The PDK used here is IHP SG13G2 with a modified .lib file: the timing, capacitance and power values were changed, while the .lef, .gds and wire RC files are unchanged. All results below are for the modified .lib, and differ from what the original PDK gives.

--- src/rtl/imem_loader_pkg.sv ---
// imem_loader_pkg: shared state encoding and constants for the
// boot-time instruction memory loader.
package imem_loader_pkg;

   localparam int HDR_W          = 16;
   localparam int BYTES_PER_WORD = 4;

   typedef enum logic [2:0] {
      IDLE,
      HDR0,
      HDR1,
      DATA,
      WRITE,
      CHK,
      DONE,
      ERR
   } state_e;

endpackage

--- src/rtl/imem_loader_byte_packer.sv ---
// imem_loader_byte_packer: little-endian byte-to-word shift register.
// word_o already includes the byte being accepted this cycle.
module imem_loader_byte_packer
   import imem_loader_pkg::*;
(
   input  logic                          clk,
   input  logic                          rst_n,
   input  logic [7:0]                    byte_i,
   input  logic                          accept_i,
   input  logic                          clear_i,
   output logic [8*BYTES_PER_WORD-1:0]   word_o,
   output logic                          word_full_o
);

   logic [8*BYTES_PER_WORD-1:0] sr_q;
   logic [8*BYTES_PER_WORD-1:0] sr_d;
   logic [1:0]                  cnt_q;

   // Newest byte enters at the top so byte0 ends up in [7:0].
   assign sr_d        = {byte_i, sr_q[8*BYTES_PER_WORD-1:8]};
   assign word_o      = sr_d;
   assign word_full_o = accept_i && (cnt_q == 2'(BYTES_PER_WORD - 1));

   always_ff @(posedge clk) begin
      if (!rst_n || clear_i) begin
         sr_q  <= '0;
         cnt_q <= '0;
      end else if (accept_i) begin
         sr_q  <= sr_d;
         cnt_q <= cnt_q + 2'd1;
      end
   end

endmodule

--- src/rtl/imem_loader.sv ---
// imem_loader: loads a length-prefixed byte stream into instruction memory.
// Optional trailing XOR checksum byte enabled by IMEM_LOADER_CHKSUM_EN.
module imem_loader
   import imem_loader_pkg::*;
#(
   parameter int INS_ADDRESS = 9,
   parameter int INS_W       = 32
) (
   input  logic                   clk,
   input  logic                   rst_n,
   input  logic                   load_start,
   input  logic [7:0]             rx_data,
   input  logic                   rx_valid,
   output logic                   rx_ready,
   output logic                   we,
   output logic [INS_ADDRESS-1:0] wa,
   output logic [INS_W-1:0]       wd,
   output logic                   cpu_hold,
   output logic                   busy,
   output logic                   done,
   output logic                   error
);

   localparam int IDX_W = INS_ADDRESS - 2;
   localparam int DEPTH = 1 << IDX_W;

   state_e                 state_q;
   logic [HDR_W-1:0]       count_q;
   logic [IDX_W-1:0]       word_idx_q;
   logic                   we_q;
   logic [INS_ADDRESS-1:0] wa_q;
   logic [INS_W-1:0]       wd_q;
   logic                   cpu_hold_q;
   logic                   busy_q;
   logic                   done_q;
   logic                   error_q;
`ifdef IMEM_LOADER_CHKSUM_EN
   logic [7:0]             xor_q;
`endif

   logic             accept;
   logic             start;
   logic [HDR_W-1:0] hdr_cnt;
   logic             hdr_bad;
   logic             last_word;
   logic             pk_accept;
   logic [INS_W-1:0] pk_word;
   logic             pk_full;

   assign rx_ready = (state_q == HDR0) || (state_q == HDR1) ||
                     (state_q == DATA) || (state_q == CHK);
   assign accept   = rx_valid && rx_ready;
   assign start    = load_start &&
                     ((state_q == IDLE) || (state_q == DONE) ||
                      (state_q == ERR));

   assign hdr_cnt   = {rx_data, count_q[7:0]};
   assign hdr_bad   = (hdr_cnt == '0) || (32'(hdr_cnt) > DEPTH);
   assign last_word = (HDR_W'(word_idx_q) == count_q - HDR_W'(1));
   assign pk_accept = accept && (state_q == DATA);

   imem_loader_byte_packer u_packer (
      .clk         (clk),
      .rst_n       (rst_n),
      .byte_i      (rx_data),
      .accept_i    (pk_accept),
      .clear_i     (start),
      .word_o      (pk_word),
      .word_full_o (pk_full)
   );

   always_ff @(posedge clk) begin
      if (!rst_n) begin
         state_q    <= IDLE;
         count_q    <= '0;
         word_idx_q <= '0;
         we_q       <= 1'b0;
         wa_q       <= '0;
         wd_q       <= '0;
         cpu_hold_q <= 1'b0;
         busy_q     <= 1'b0;
         done_q     <= 1'b0;
         error_q    <= 1'b0;
`ifdef IMEM_LOADER_CHKSUM_EN
         xor_q      <= '0;
`endif
      end else begin
         we_q <= 1'b0;
         unique case (state_q)
            IDLE, DONE, ERR: begin
               if (start) begin
                  state_q    <= HDR0;
                  count_q    <= '0;
                  word_idx_q <= '0;
                  cpu_hold_q <= 1'b1;
                  busy_q     <= 1'b1;
                  done_q     <= 1'b0;
                  error_q    <= 1'b0;
`ifdef IMEM_LOADER_CHKSUM_EN
                  xor_q      <= '0;
`endif
               end
            end
            HDR0: begin
               if (accept) begin
                  count_q[7:0] <= rx_data;
                  state_q      <= HDR1;
               end
            end
            HDR1: begin
               if (accept) begin
                  count_q <= hdr_cnt;
                  if (hdr_bad) begin
                     state_q <= ERR;
                     error_q <= 1'b1;
                     busy_q  <= 1'b0;
                  end else begin
                     state_q <= DATA;
                  end
               end
            end
            DATA: begin
`ifdef IMEM_LOADER_CHKSUM_EN
               if (accept) xor_q <= xor_q ^ rx_data;
`endif
               if (pk_full) begin
                  we_q    <= 1'b1;
                  wa_q    <= {word_idx_q, 2'b00};
                  wd_q    <= pk_word;
                  state_q <= WRITE;
               end
            end
            WRITE: begin
               if (last_word) begin
`ifdef IMEM_LOADER_CHKSUM_EN
                  state_q    <= CHK;
`else
                  state_q    <= DONE;
                  done_q     <= 1'b1;
                  busy_q     <= 1'b0;
                  cpu_hold_q <= 1'b0;
`endif
               end else begin
                  word_idx_q <= word_idx_q + 1'b1;
                  state_q    <= DATA;
               end
            end
`ifdef IMEM_LOADER_CHKSUM_EN
            CHK: begin
               if (accept) begin
                  busy_q <= 1'b0;
                  if (rx_data == xor_q) begin
                     state_q    <= DONE;
                     done_q     <= 1'b1;
                     cpu_hold_q <= 1'b0;
                  end else begin
                     state_q <= ERR;
                     error_q <= 1'b1;
                  end
               end
            end
`endif
            default: state_q <= IDLE;
         endcase
      end
   end

   assign we       = we_q;
   assign wa       = wa_q;
   assign wd       = wd_q;
   assign cpu_hold = cpu_hold_q;
   assign busy     = busy_q;
   assign done     = done_q;
   assign error    = error_q;

endmodule

--- config.mk ---
export PLATFORM = ihp-sg13g2
export DESIGN_NAME = imem_loader
export DESIGN_NICKNAME = d
export VERILOG_FILES = /design/src/rtl/imem_loader_pkg.sv /design/src/rtl/imem_loader_byte_packer.sv /design/src/rtl/imem_loader.sv
export SDC_FILE = /design/constraint.sdc
export NUM_CORES = 1
export LEC_CHECK = 0
export BUFFER_PORTS_ARGS = -buffer_cell sg13g2_buf_2
export CORE_AREA = 18 18 121 175
export DETAILED_ROUTE_END_ITERATION = 8
export DIE_AREA = 0 0 139 193
export GPL_ROUTABILITY_DRIVEN = 0
export LIB_FILES = /design/modified/sg13g2_stdcell_typ_1p20V_25C.lib
export PLACE_DENSITY = 0.8
export SLEW_MARGIN = 20
export SYNTH_ARGS = -nofsm -noshare
export SYNTH_HDL_FRONTEND = slang
export SYNTH_HIERARCHICAL = 1
export SYNTH_SLANG_ARGS = --single-unit
--- constraint.sdc ---
create_clock -name clk -period 2.5 [get_ports clk]
set_input_delay 0 -clock clk [delete_from_list [all_inputs] [get_ports clk]]
set_output_delay 0 -clock clk [all_outputs]
set_load 0.01 [all_outputs]
--- ihp-sg13g2_excerpts/config.mk ---
# Some lines of ihp-sg13g2/config.mk
# A value set with ?= is a default, which the design's own settings replace.
export DONT_USE_CELLS += \
sg13g2_lgcp_1 \
sg13g2_sighold \
sg13g2_slgcp_1 \
sg13g2_dfrbp_2
export IO_PLACER_V ?= Metal2
export IO_PLACER_H ?= Metal3
export MIN_ROUTING_LAYER    ?= Metal2
export MAX_ROUTING_LAYER    ?= Metal5
--- ihp-sg13g2_excerpts/tech.lef ---
# Some lines of ihp-sg13g2/lef/sg13g2_tech.lef
LAYER Metal1
  TYPE ROUTING ;
  DIRECTION HORIZONTAL ;
  PITCH 0.42 ;
  WIDTH 0.16 ;
END Metal1
LAYER Metal2
  TYPE ROUTING ;
  DIRECTION VERTICAL ;
  PITCH 0.48 ;
  WIDTH 0.20 ;
END Metal2
LAYER Metal3
  TYPE ROUTING ;
  DIRECTION HORIZONTAL ;
  PITCH 0.42 ;
  WIDTH 0.20 ;
END Metal3
LAYER Metal4
  TYPE ROUTING ;
  DIRECTION VERTICAL ;
  PITCH 0.48 ;
  WIDTH 0.20 ;
END Metal4
LAYER Metal5
  TYPE ROUTING ;
  DIRECTION HORIZONTAL ;
  PITCH 0.42 ;
  WIDTH 0.20 ;
END Metal5
# Some lines of ihp-sg13g2/lef/sg13g2_stdcell.lef
SITE CoreSite
  CLASS CORE ;
  SIZE 0.48 BY 3.78 ;
END CoreSite
--- ihp-sg13g2_excerpts/setRC.tcl ---
# Some lines of ihp-sg13g2/setRC.tcl
# kohm/um and pF/um, for estimates until the routed wires are extracted.
set_layer_rc -layer Metal2 -resistance 2.53519E-03 -capacitance 1.69121E-04
set_layer_rc -layer Metal3 -resistance 1.54329E-03 -capacitance 1.82832E-04
set_layer_rc -layer Metal4 -resistance 6.31424E-04 -capacitance 1.66454E-04
set_layer_rc -layer Metal5 -resistance 6.84051E-04 -capacitance 8.57431E-05
set_wire_rc -signal -resistance 2.07259E-03 -capacitance 1.73072E-04
set_wire_rc -clock -resistance 2.48603E-03 -capacitance 1.44812E-04
--- ihp-sg13g2_excerpts/modified/cells.lib ---
/* modified .lib: these are not the original PDK's values */
/* Excerpt of the modified library that the flow read. It holds, for a selection of cell families,
   the type with the most instances after synthesis of the first run. Some cells of the worst setup
   path after layout of the first run are included. Some of that path's arcs have their delay table,
   with only the index points near the path's slews and loads. Further tables are examples, with
   their first few index points only. Everything else is left out. */
/* /design/modified/sg13g2_stdcell_typ_1p20V_25C.lib (modified) */
library (sg13g2_stdcell_typ_1p20V_25C) {
  delay_model : table_lookup;
  capacitive_load_unit (1,pf);
  leakage_power_unit : "1pW";
  time_unit : "1ns";
  voltage_unit : "1V";
  nom_voltage : 1.2;
  power_lut_template (POWER_7x7ds1) {
    variable_1 : input_transition_time;
    variable_2 : total_output_net_capacitance;
  }
  lu_table_template (TIMING_DELAY_7x7ds1) {
    variable_1 : input_net_transition;
    variable_2 : total_output_net_capacitance;
  }
  power_lut_template (passive_POWER_7x1ds1) {
    variable_1 : input_transition_time;
  }
  cell (sg13g2_a21oi_1) {
    area : 9.072;
    cell_leakage_power : 70.9757;
    pin (Y) {
      direction : "output";
      function : "!((A1*A2)+B1)";
      max_capacitance : 0.3;
    }
    pin (A1) {
      direction : "input";
      capacitance : 0.00226044;
    }
    pin (A2) {
      direction : "input";
      capacitance : 0.00228712;
    }
    pin (B1) {
      direction : "input";
      capacitance : 0.00215872;
    }
  }
  cell (sg13g2_a21oi_2) {
    area : 14.5152;
    pin (Y) {
      direction : "output";
      function : "!((A1*A2)+B1)";
      max_capacitance : 0.6;
      timing () {
        related_pin : "A1";
        timing_sense : negative_unate;
        timing_type : combinational;
        cell_fall (TIMING_DELAY_7x7ds1) {
          index_1 ("0.0966, 0.174, 0.3294");
          index_2 ("0.001, 0.0468");
          values ( \
            "0.0994093, 0.27403", \
            "0.125838, 0.331483", \
            "0.162159, 0.422553" \
          );
        }
      }
    }
    pin (A1) {
      direction : "input";
      capacitance : 0.00435978;
    }
    pin (A2) {
      direction : "input";
      capacitance : 0.00456021;
    }
    pin (B1) {
      direction : "input";
      capacitance : 0.00423008;
    }
  }
  cell (sg13g2_and2_1) {
    area : 9.072;
    cell_leakage_power : 64.6767;
    pin (X) {
      direction : "output";
      function : "(A*B)";
      max_capacitance : 0.3;
      timing () {
        related_pin : "A";
        timing_sense : positive_unate;
        timing_type : combinational;
        cell_rise (TIMING_DELAY_7x7ds1) {
          index_1 ("0.0186, 0.0966");
          index_2 ("0.001, 0.0234");
          values ( \
            "0.0636456, 0.129679", \
            "0.0945477, 0.161515" \
          );
        }
      }
    }
    pin (A) {
      direction : "input";
      capacitance : 0.00251713;
    }
    pin (B) {
      direction : "input";
      capacitance : 0.00251076;
    }
  }
  cell (sg13g2_buf_1) {
    area : 7.2576;
    cell_leakage_power : 84.9441;
    pin (X) {
      direction : "output";
      function : "A";
      max_capacitance : 0.3;
      timing () {
        related_pin : "A";
        timing_sense : positive_unate;
        timing_type : combinational;
        cell_rise (TIMING_DELAY_7x7ds1) {
          index_1 ("0.3294, 0.6408, 1.263");
          index_2 ("0.0234, 0.039, 0.0648");
          values ( \
            "0.257434, 0.312656, 0.403602", \
            "0.31624, 0.370989, 0.461819", \
            "0.400268, 0.454918, 0.545023" \
          );
        }
      }
    }
    pin (A) {
      direction : "input";
      capacitance : 0.00178808;
    }
  }
  cell (sg13g2_dfrbpq_1) {
    area : 48.9888;
    cell_leakage_power : 234.837;
    pin (Q) {
      direction : "output";
      function : "IQ";
      max_capacitance : 0.3;
      timing () {
        related_pin : "CLK";
        timing_sense : non_unate;
        timing_type : rising_edge;
        cell_fall (TIMING_DELAY_7x7ds1) {
          index_1 ("0.0186, 0.0966, 0.174");
          index_2 ("0.0234, 0.039");
          values ( \
            "0.196571, 0.229107", \
            "0.232042, 0.264707", \
            "0.255781, 0.28841" \
          );
        }
      }
    }
    pin (CLK) {
      direction : "input";
      capacitance : 0.00204956;
      internal_power () {
        rise_power (passive_POWER_7x1ds1) {
          index_1 ("0.0186, 0.0966");
          values ( \
            "0.0115991, 0.0111935" \
          );
        }
      }
    }
    pin (D) {
      direction : "input";
      capacitance : 0.00105052;
    }
    pin (RESET_B) {
      direction : "input";
      capacitance : 0.00376413;
    }
    ff (IQ,IQN) {
      clear : "RESET_B'";
      clocked_on : "CLK";
      next_state : "D";
    }
  }
  cell (sg13g2_inv_1) {
    area : 5.4432;
    cell_leakage_power : 48.5125;
    pin (Y) {
      direction : "output";
      function : "!(A)";
      max_capacitance : 0.3;
      timing () {
        related_pin : "A";
        timing_sense : negative_unate;
        timing_type : combinational;
        cell_rise (TIMING_DELAY_7x7ds1) {
          index_1 ("0.0186, 0.0966");
          index_2 ("0.001, 0.0234, 0.039");
          values ( \
            "0.0238551, 0.0984804, 0.148639", \
            "0.0462067, 0.14776, 0.199917" \
          );
        }
      }
    }
    pin (A) {
      direction : "input";
      capacitance : 0.00289612;
    }
  }
  cell (sg13g2_mux2_1) {
    area : 18.144;
    cell_leakage_power : 167.511;
    pin (X) {
      direction : "output";
      function : "(!S*A0)+(S*A1)";
      max_capacitance : 0.3;
      timing () {
        related_pin : "A0";
        timing_sense : positive_unate;
        timing_type : combinational;
        cell_rise (TIMING_DELAY_7x7ds1) {
          index_1 ("0.0186, 0.0966");
          index_2 ("0.001, 0.0234, 0.039");
          values ( \
            "0.113533, 0.215019, 0.278809", \
            "0.164568, 0.266532, 0.330461" \
          );
        }
      }
    }
    pin (A0) {
      direction : "input";
      capacitance : 0.00250249;
    }
    pin (A1) {
      direction : "input";
      capacitance : 0.00259615;
    }
    pin (S) {
      direction : "input";
      capacitance : 0.00454528;
    }
  }
  cell (sg13g2_nand2_1) {
    area : 7.2576;
    cell_leakage_power : 44.6851;
    pin (Y) {
      direction : "output";
      function : "!(A*B)";
      max_capacitance : 0.3;
      timing () {
        related_pin : "A";
        timing_sense : negative_unate;
        timing_type : combinational;
        cell_rise (TIMING_DELAY_7x7ds1) {
          index_1 ("0.0186, 0.0966");
          index_2 ("0.001, 0.0234");
          values ( \
            "0.0222636, 0.0851231", \
            "0.0428315, 0.126923" \
          );
        }
      }
      internal_power () {
        related_pin : "B";
        rise_power (POWER_7x7ds1) {
          index_1 ("0.0186, 0.0966");
          index_2 ("0.001, 0.0234");
          values ( \
            "0.00178388, 0.0019188", \
            "0.00164437, 0.00179431" \
          );
        }
      }
    }
    pin (A) {
      direction : "input";
      capacitance : 0.00271277;
    }
    pin (B) {
      direction : "input";
      capacitance : 0.00279943;
    }
  }
  cell (sg13g2_nor2_1) {
    area : 7.2576;
    cell_leakage_power : 38.1448;
    pin (Y) {
      direction : "output";
      function : "!(A+B)";
      max_capacitance : 0.3;
    }
    pin (A) {
      direction : "input";
      capacitance : 0.00282783;
    }
    pin (B) {
      direction : "input";
      capacitance : 0.00271473;
    }
  }
  cell (sg13g2_nor2_2) {
    area : 10.8864;
    pin (Y) {
      direction : "output";
      function : "!(A+B)";
      max_capacitance : 0.3;
      timing () {
        related_pin : "B";
        timing_sense : negative_unate;
        timing_type : combinational;
        cell_rise (TIMING_DELAY_7x7ds1) {
          index_1 ("0.0966, 0.174");
          index_2 ("0.001, 0.0234, 0.039");
          values ( \
            "0.075314, 0.194533, 0.26269", \
            "0.0907332, 0.235955, 0.31014" \
          );
        }
      }
    }
    pin (A) {
      direction : "input";
      capacitance : 0.00539709;
    }
    pin (B) {
      direction : "input";
      capacitance : 0.00521202;
    }
  }
  cell (sg13g2_o21ai_1) {
    area : 9.072;
    cell_leakage_power : 68.3856;
    pin (Y) {
      direction : "output";
      function : "!((A1+A2)*B1)";
      max_capacitance : 0.3;
      timing () {
        related_pin : "A2";
        timing_sense : negative_unate;
        timing_type : combinational;
        cell_rise (TIMING_DELAY_7x7ds1) {
          index_1 ("0.0186, 0.0966, 0.174");
          index_2 ("0.001, 0.0234, 0.039");
          values ( \
            "0.0602383, 0.222855, 0.333448", \
            "0.0905343, 0.259552, 0.370507", \
            "0.111798, 0.295399, 0.406806" \
          );
        }
      }
      internal_power () {
        related_pin : "B1";
        rise_power (POWER_7x7ds1) {
          index_1 ("0.0186, 0.0966");
          index_2 ("0.001, 0.0234, 0.039");
          values ( \
            "0.00239933, 0.00312693, 0.00311613", \
            "0.00218205, 0.00279254, 0.00284775" \
          );
        }
      }
    }
    pin (A1) {
      direction : "input";
      capacitance : 0.00360756;
    }
    pin (A2) {
      direction : "input";
      capacitance : 0.00357444;
    }
    pin (B1) {
      direction : "input";
      capacitance : 0.0034343;
    }
  }
  cell (sg13g2_or4_1) {
    area : 14.5152;
    cell_leakage_power : 107.975;
    pin (X) {
      direction : "output";
      function : "(A+B+C+D)";
      max_capacitance : 0.3;
      timing () {
        related_pin : "B";
        timing_sense : positive_unate;
        timing_type : combinational;
        cell_fall (TIMING_DELAY_7x7ds1) {
          index_1 ("0.0186, 0.0966");
          index_2 ("0.0234, 0.039");
          values ( \
            "0.423848, 0.489002", \
            "0.466007, 0.531447" \
          );
        }
      }
    }
    pin (A) {
      direction : "input";
      capacitance : 0.00199264;
    }
    pin (B) {
      direction : "input";
      capacitance : 0.00192281;
    }
    pin (C) {
      direction : "input";
      capacitance : 0.00189758;
    }
    pin (D) {
      direction : "input";
      capacitance : 0.00183436;
    }
  }
  cell (sg13g2_tiehi) {
    area : 7.2576;
    cell_leakage_power : 26.1297;
    pin (L_HI) {
      direction : "output";
      function : "1";
    }
  }
  cell (sg13g2_xor2_1) {
    area : 14.5152;
    cell_leakage_power : 129.372;
    pin (X) {
      direction : "output";
      function : "(A^B)";
      max_capacitance : 0.3;
      timing () {
        related_pin : "A";
        timing_sense : non_unate;
        timing_type : combinational;
        cell_rise (TIMING_DELAY_7x7ds1) {
          index_1 ("0.0186, 0.0966");
          index_2 ("0.001, 0.0234");
          values ( \
            "0.0499173, 0.162067", \
            "0.0742387, 0.190202" \
          );
        }
      }
    }
    pin (A) {
      direction : "input";
      capacitance : 0.0042515;
    }
    pin (B) {
      direction : "input";
      capacitance : 0.00380035;
    }
  }
}
(results with the modified .lib)
# The excerpt's cells in the synthesized netlist of the first run
[synth_cells_by_type]
columns = ["cell_type", "count", "total_area_um2"]
rows = [
  ["dfrbpq_1", 96, 4702.9],
  ["nand2_1", 93, 675.0],
  ["o21ai_1", 61, 553.4],
  ["a21oi_1", 57, 517.1],
  ["buf_1", 42, 304.8],
  ["a21oi_2", 25, 362.9],
  ["and2_1", 20, 181.4],
  ["inv_1", 15, 81.6],
  ["nor2_1", 14, 101.6],
  ["or4_1", 7, 101.6],
  ["xor2_1", 4, 58.1],
  ["mux2_1", 3, 54.4],
  ["nor2_2", 3, 32.7],
  ["tiehi", 2, 14.5],
  ["types not in the excerpt (20)", 107, 1268.2],
  ["all cells", 549, 9010.2],
]

# Worst setup path after layout of the first run, arc by arc
# Loads are pin plus wire capacitance. Wire resistance can move a delay away from a plain table lookup.
[layout_path_start]
path_type = "register to register"
launch_clk_at_ns = 0.3470
[layout_path_arcs]
columns = ["cell_type", "pins", "edge_in_out", "wire_delay_in_ns", "in_slew_ns", "load_cap_pF", "arc_delay_ns"]
rows = [
  ["dfrbpq_1", "CLK to Q", "rise to fall", 0.0000, 0.0364, 0.0264, 0.2107],
  ["or4_1", "B to X", "fall to fall", 0.0002, 0.0815, 0.0246, 0.4628],
  ["nor2_2", "B to Y", "fall to rise", 0.0004, 0.1698, 0.0047, 0.1138],
  ["a221oi_1", "A1 to Y", "rise to fall", 0.0000, 0.0910, 0.0102, 0.1999],
  ["nor4_2", "A to Y", "fall to rise", 0.0001, 0.1708, 0.0311, 0.4899],
  ["buf_1", "A to X", "rise to rise", 0.0006, 0.4581, 0.0357, 0.3251],
  ["a21oi_2", "A1 to Y", "rise to fall", 0.0003, 0.1941, 0.0042, 0.1456],
  ["o21ai_1", "A2 to Y", "fall to rise", 0.0000, 0.1201, 0.0029, 0.1115],
]
[layout_path_end]
arrival_ns = 2.4080
required_time_ns = 2.7237
setup_slack_ns = 0.3157

(results with the modified .lib)
==> results of run 1 <==
==> sequential cells by signal, summed over array words and instances (netlist names) <==
signal	flops
busy	1
count_q	16
wa	7
u_packer/sr_q	24
cpu_hold	1
we	1
wd	32
done	1
word_idx_q	7
state_q	3
error	1
u_packer/cnt_q	2
==> critical path, delay by kind of cell, from the launching register on <==
family / cells / cell delay, ps
AOI/OAI and AO/OA: 3 / 460
buffers and inverters: 1 / 330
DFF: 1 / 210
and+or+nand+nor: 3 / 1060
==> layout by cell type (no fill, tap or decap), types with 7 or more instances in the layout <==
cell type      count
dfrbpq_1          96
tiehi             96
nand2_1           93
o21ai_1           61
a21oi_1           57
buf_2             56
buf_1             48
nand2b_1          27
nand3_1           25
a21oi_2           25
and2_1            20
buf_16            16
inv_1             15
nor2_1            14
nor3_1            10
dlygate4sd3_1     10
or4_1              7
==> timing repair <==
action	CTS	global route
resized for setup	0	0
setup endpoints to repair	0	0
hold buffers	10	0
hold endpoints to repair	33	0
==> worst paths after layout <==
path | endpoint | from | cells after the start | slack (ps)
setup / recovery | word_idx_q[0] | count_q[1] | 7 | 320
hold / removal | busy | rx_valid | 4 | 80
setup reg to reg | word_idx_q[0] | count_q[1] | 7 | 320
hold reg to reg | wd[5] | u_packer/sr_q[13] | 2 | 310
==> synthesized netlist by cell type, types with 10 or more instances <==
master    count
and2_1       20
a21oi_1      57
nand2b_1     27
nand3_1      25
a21oi_2      25
nor3_1       10
nor2_1       14
nand2_1      93
buf_1        42
dfrbpq_1     96
o21ai_1      61
inv_1        15
==> metal layers <==
| layer | vias up | GRT usage | routed length, µm |
|---|---|---|---|
| Metal1 | 2189 | - | - |
| Metal2 | 1961 | 0.290 | 10100 |
| Metal3 | 204 | 0.105 | 5870 |
| Metal4 | 0 | 0.00727 | 1440 |
| Metal5 | - | 0 | 0 |
==> final cells by class <==
type / instances / area [µm²]
Inverter: 15 / 81.6
Timing Repair Buffer: 114 / 1020
Multi-Input combinational cell: 383 / 3630
Sequential cell: 96 / 4700
Clock buffer: 17 / 749
Fill cell: 771 / 5030
Tie cell: 98 / 711
==> where the power goes <==
| part | switching (µW) | total [µW] | internal (µW) |
|---|---|---|---|
| Clock | 360 | 1390 | 1030 |
| Combinational | 376 | 610 | 235 |
| Sequential | 46.9 | 2330 | 2280 |
==> cell families after synthesis <==
group                     synth area share
other                              0.00242
DFF                                  0.522
muxes                              0.00604
and+or+nand+nor                      0.219
AOI/OAI and AO/OA                    0.166
xor gates and xnor gates            0.0113
buffers and inverters               0.0729
==> through the flow <==
step	cells	hold slack (ps)	power, µW	utilization
3_3_place_gp	696	242	2920	0.627
6_report	723	81.0	4330	0.684
3_5_place_dp	696	253	2940	0.627
4_1_cts	723	60.2	4340	0.684
5_1_grt	723	118	4480	0.684
2_1_floorplan	644	126	2840	-
==> flow_metrics.py, run 1 <==
metrics = {
    "logic_synthesis": {
        "synth_top_cell_by_area": "dfrbpq_1",
        "ys.flop_type": "dfrbpq_1",
        "synth_area_um2": 9010,
        "avgSynthCellArea_um2": 16.4,
        "yosys-top-cells-area": "dfrbpq_1 52%, nand2_1 7.5%, o21ai_1 6.1%",
        "netlist-cell-type-count": 34,
        "yosys.area.top_type_share": 0.522,
        "synth_warnings": 4,
        "synth_seq_cells": 96,
        "synth_seq_area_share": 0.522,
        "netlist_instances": 549,
    },
    "sta": {
        "period_minus_slack_ps": 2180,
        "fin_skew_ps": 6.91,
        "hold_viol": 0,
        "rsz0062_at_grt": "false",
        "final.setup.tns_ps": 0,
        "min_period_over_period": 0.874,
        "setup_viol": 0,
        "tightest_slew_ps": 471,
        "timing.final.ws_setup_ps": 316,
        "slew_violations": 0,
        "slew_headroom": 0.812,
        "drv_fanout": 1,
        "fmax_mhz": 458,
    },
    "drt": {
        "avgViaCountPerCell": 6.02,
        "dr.first_iter.drc_count": 294,
        "wl_um": 17400,
        "vias": 4354,
        "postRouteAntennaNets": 0,
        "first_pass_iters": 4,
        "drc": 0,
        "wl_per_cell_um": 24.1,
    },
    "power_and_ir_drop": {
        "powerDensity_nw_per_um2": 397,
        "peakVddDrop_mv": 10.3,
        "power_leakage_uw": 0.190,
    },
    "cells_and_area": {
        "syn_to_final_growth_pct": 20.9,
        "final_area_um2": 10900,
        "fin_nets": 737,
        "antenna_cells": 0,
        "drive_above_1_share": 0.147,
    },
    "grt": {
        "antenna_found_initial": 0,
        "grt_pass1_wl_um": 27600,
        "overflow": 0,
        "grt_max_degree": 17,
        "grt_pass1_vias": 4127,
        "grt_use_total": 0.0938,
    },
    "floorplanning": {
        "dieArea_um2": 26800,
        "rows": 41,
        "taps": 0,
        "die_h_um": 193,
        "start_util": 0.566,
        "core_um2": 15900,
        "die_w_um": 139,
        "io_pins": 59,
    },
    "critical_path": {
        "crit_slowest_cell": "nor4_2",
        "timing_worst_setup_path_type": "reg2reg",
        "worstPathCellList": "or4_1 -> nor2_2 -> a221oi_1 -> nor4_2 -> buf_1 -> a21oi_2 -> o21ai_1",
        "critPathMaxFanout": 8,
        "cp_slowest_stage_delay_ps": 490,
        "critPathLaunchType": "register",
        "required_ps": 2720,
        "critPathArrivalTime_ps": 2410,
        "cp-end-kind": "register",
    },
    "clock_network": {
        "path_clk_slew_ps": 40,
        "numCtsBuffers": 17,
        "cts_sinks": 96,
        "clk_latency_ps": 350,
        "cts_root_buf": "buf_8",
        "clockBufferDepth": 2,
        "cts_setup_buffers": 0,
        "htree_num_levels": 4,
        "cts_tree": "built",
    },
    "flow_run": {
        "cap_violations": 0,
    },
    "status": {
        "outcome": "finished, violations left",
        "violations": "max-fanout violations",
    },
    "worst_hold_path": {
        "hp-class": "in2reg",
    },
    "placed_design": {
        "place_area_um2": 9980,
        "dp_hpwl_um": 13400,
        "port_buffers": 56,
        "pre_cts_ws_ps": 354,
    },
}
Power figures use the tool's default switching activity.
==> run 2, diff against run 1 <==
--- a/config.mk
+++ b/config.mk
@@ -6,12 +6,13 @@
 export NUM_CORES = 1
 export LEC_CHECK = 0
 export BUFFER_PORTS_ARGS = -buffer_cell sg13g2_buf_2
-export CORE_AREA = 18 18 121 175
+export CORE_AREA = 18 18 124 179
 export DETAILED_ROUTE_END_ITERATION = 8
-export DIE_AREA = 0 0 139 193
+export DIE_AREA = 0 0 142 197
 export GPL_ROUTABILITY_DRIVEN = 0
 export LIB_FILES = /design/modified/sg13g2_stdcell_typ_1p20V_25C.lib
-export PLACE_DENSITY = 0.8
+export MAX_ROUTING_LAYER = Metal4
+export PLACE_DENSITY = 0.77
 export SLEW_MARGIN = 20
 export SYNTH_ARGS = -nofsm -noshare
 export SYNTH_HDL_FRONTEND = slang
(results with the modified .lib)
==> run 2 against run 1 <==
The run still ends with max-fanout violations unresolved. Combinational power is 0.7% lower. Total power is 0.18% lower. Sequential power is essentially flat. Flip-flop and latch count stayed put. Clock skew increased by 2.0 ps. Utilization down 3.4 points. Register-to-register slack about the same. Final cell count is 0.28% higher. Final area grew 0.15%. Routed wire length decreased by 2.9%. Via count shrank 1.8%. Critical path depth up 1. Critical path type unchanged.
==> flow_metrics.py, run 2 (same netlist as run 1, synthesis figures left out) <==
metrics = {
    "status": {
        "outcome": "finished, violations left",
        "violations": "max-fanout violations",
    },
    "clock_network": {
        "numCtsBuffers": 17,
        "cts_sinks": 96,
        "path_clk_slew_ps": 40,
        "cts_root_buf": "buf_8",
        "cts_setup_buffers": 0,
        "htree_num_levels": 4,
        "cts_hold_buf": 10,
        "cts_tree": "built",
        "clockBufferDepth": 2,
        "clk_latency_ps": 350,
        "cts.repair.resized": 0,
    },
    "floorplanning": {
        "taps": 0,
        "core_um2": 16800,
        "die_h_um": 197,
        "die_w_um": 142,
        "io_pins": 59,
        "dieArea_um2": 28000,
        "rows": 42,
        "start_util": 0.537,
    },
    "sta": {
        "hold_viol": 0,
        "hold_slack_ps": 58.2,
        "slew_headroom": 0.806,
        "slew_violations": 0,
        "tightest_slew_ps": 487,
        "min_period_over_period": 0.874,
        "period_minus_slack_ps": 2190,
        "fin_skew_ps": 8.92,
        "final.setup.tns_ps": 0,
        "setup_viol": 0,
        "rsz0062_at_grt": "false",
        "fmax_mhz": 458,
        "drv_fanout": 1,
    },
    "cells_and_area": {
        "largest_reg_flops": 32,
        "layout_common_cells": "96 x dfrbpq_1, 96 x tiehi, 93 x nand2_1, 61 x o21ai_1",
        "final_area_um2": 10900,
        "seqCellArea_um2": 4700,
        "fin_nets": 739,
        "antenna_cells": 0,
        "num-fill-cells": 816,
        "syn_to_final_growth_pct": 21.1,
        "drive_above_1_share": 0.148,
        "multi_input_area_um2": 3630,
    },
    "placed_design": {
        "port_buffers": 56,
        "dp_hpwl_um": 13100,
        "place_area_um2": 10000,
    },
    "worst_hold_path": {
        "hp-class": "in2reg",
    },
    "drt": {
        "postRouteAntennaNets": 0,
        "metal3_length_um": 5920,
        "wl_um": 16900,
        "vias": 4274,
        "wl_per_cell_um": 23.3,
        "first_pass_iters": 5,
        "avgViaCountPerCell": 5.90,
        "dr.first_iter.drc_count": 254,
        "wl_metal4_um": 913,
        "drc": 0,
        "metal2Wirelength_um": 10100,
    },
    "critical_path": {
        "timing_worst_setup_path_type": "reg2reg",
        "required_ps": 2710,
        "critPathArrivalTime_ps": 2400,
        "cp-end-kind": "register",
        "critPathLaunchType": "register",
        "critPathMaxFanout": 7,
    },
    "flow_run": {
        "cap_violations": 0,
    },
    "grt": {
        "overflow": 0,
        "antenna_found_initial": 0,
        "grt_pass1_vias": 4156,
        "grt_max_degree": 17,
        "grt_use_total": 0.119,
        "grt_pass1_wl_um": 27200,
    },
    "power_and_ir_drop": {
        "power_leakage_uw": 0.214,
        "peakVddDrop_mv": 6.16,
        "powerDensity_nw_per_um2": 396,
    },
}
## run 2: power breakdown
group | switching, µW | total (µW) | internal (µW)
combinational | 368 | 606 | 238
sequential | 44.4 | 2330 | 2280
clock | 359 | 1380 | 1020
## run 2: final cells by class
| cell class | count | area share |
|---|---|---|
| sequential | 96 | 0.431 |
| tie | 98 | 0.0652 |
| inverter | 15 | 0.00748 |
| multi-input combinational | 383 | 0.333 |
| timing repair buffer | 116 | 0.0950 |
| clock buffer | 17 | 0.0687 |
## run 2: final timing paths
check	to	cells after the start	startpoint	slack, ps
setup / recovery	done	8	count_q[0]	310
hold / removal	u_packer/cnt_q[0]	4	rx_valid	60
setup reg to reg	done	8	count_q[0]	310
hold reg to reg	wd[4]	2	u_packer/sr_q[12]	310
## run 2: per-stage QoR
stage	util	setup slack, ps	power, µW	cells
4_1_cts	0.651	341	4340	725
6_report	0.651	315	4320	725
3_5_place_dp	0.596	360	2940	698
3_3_place_gp	0.596	467	2920	698
2_1_floorplan	-	570	2840	644
5_1_grt	0.651	151	4480	725
## run 2: layer usage
layer   track usage  vias up  share of wire
Metal2        0.252     1919           0.60
Metal3        0.108      167           0.35
Metal5            -        -              0
Metal1            -     2188              -
Metal4     0.000975        0          0.054
## run 2: critical path: stages, from the launching register on
cell      delay (ps)
dfrbpq_1         210
or4_1            470
nor4_2           270
nor3_1           160
nor4_2           290
buf_1            270
buf_1            190
nand2_2           70
a21oi_1          100
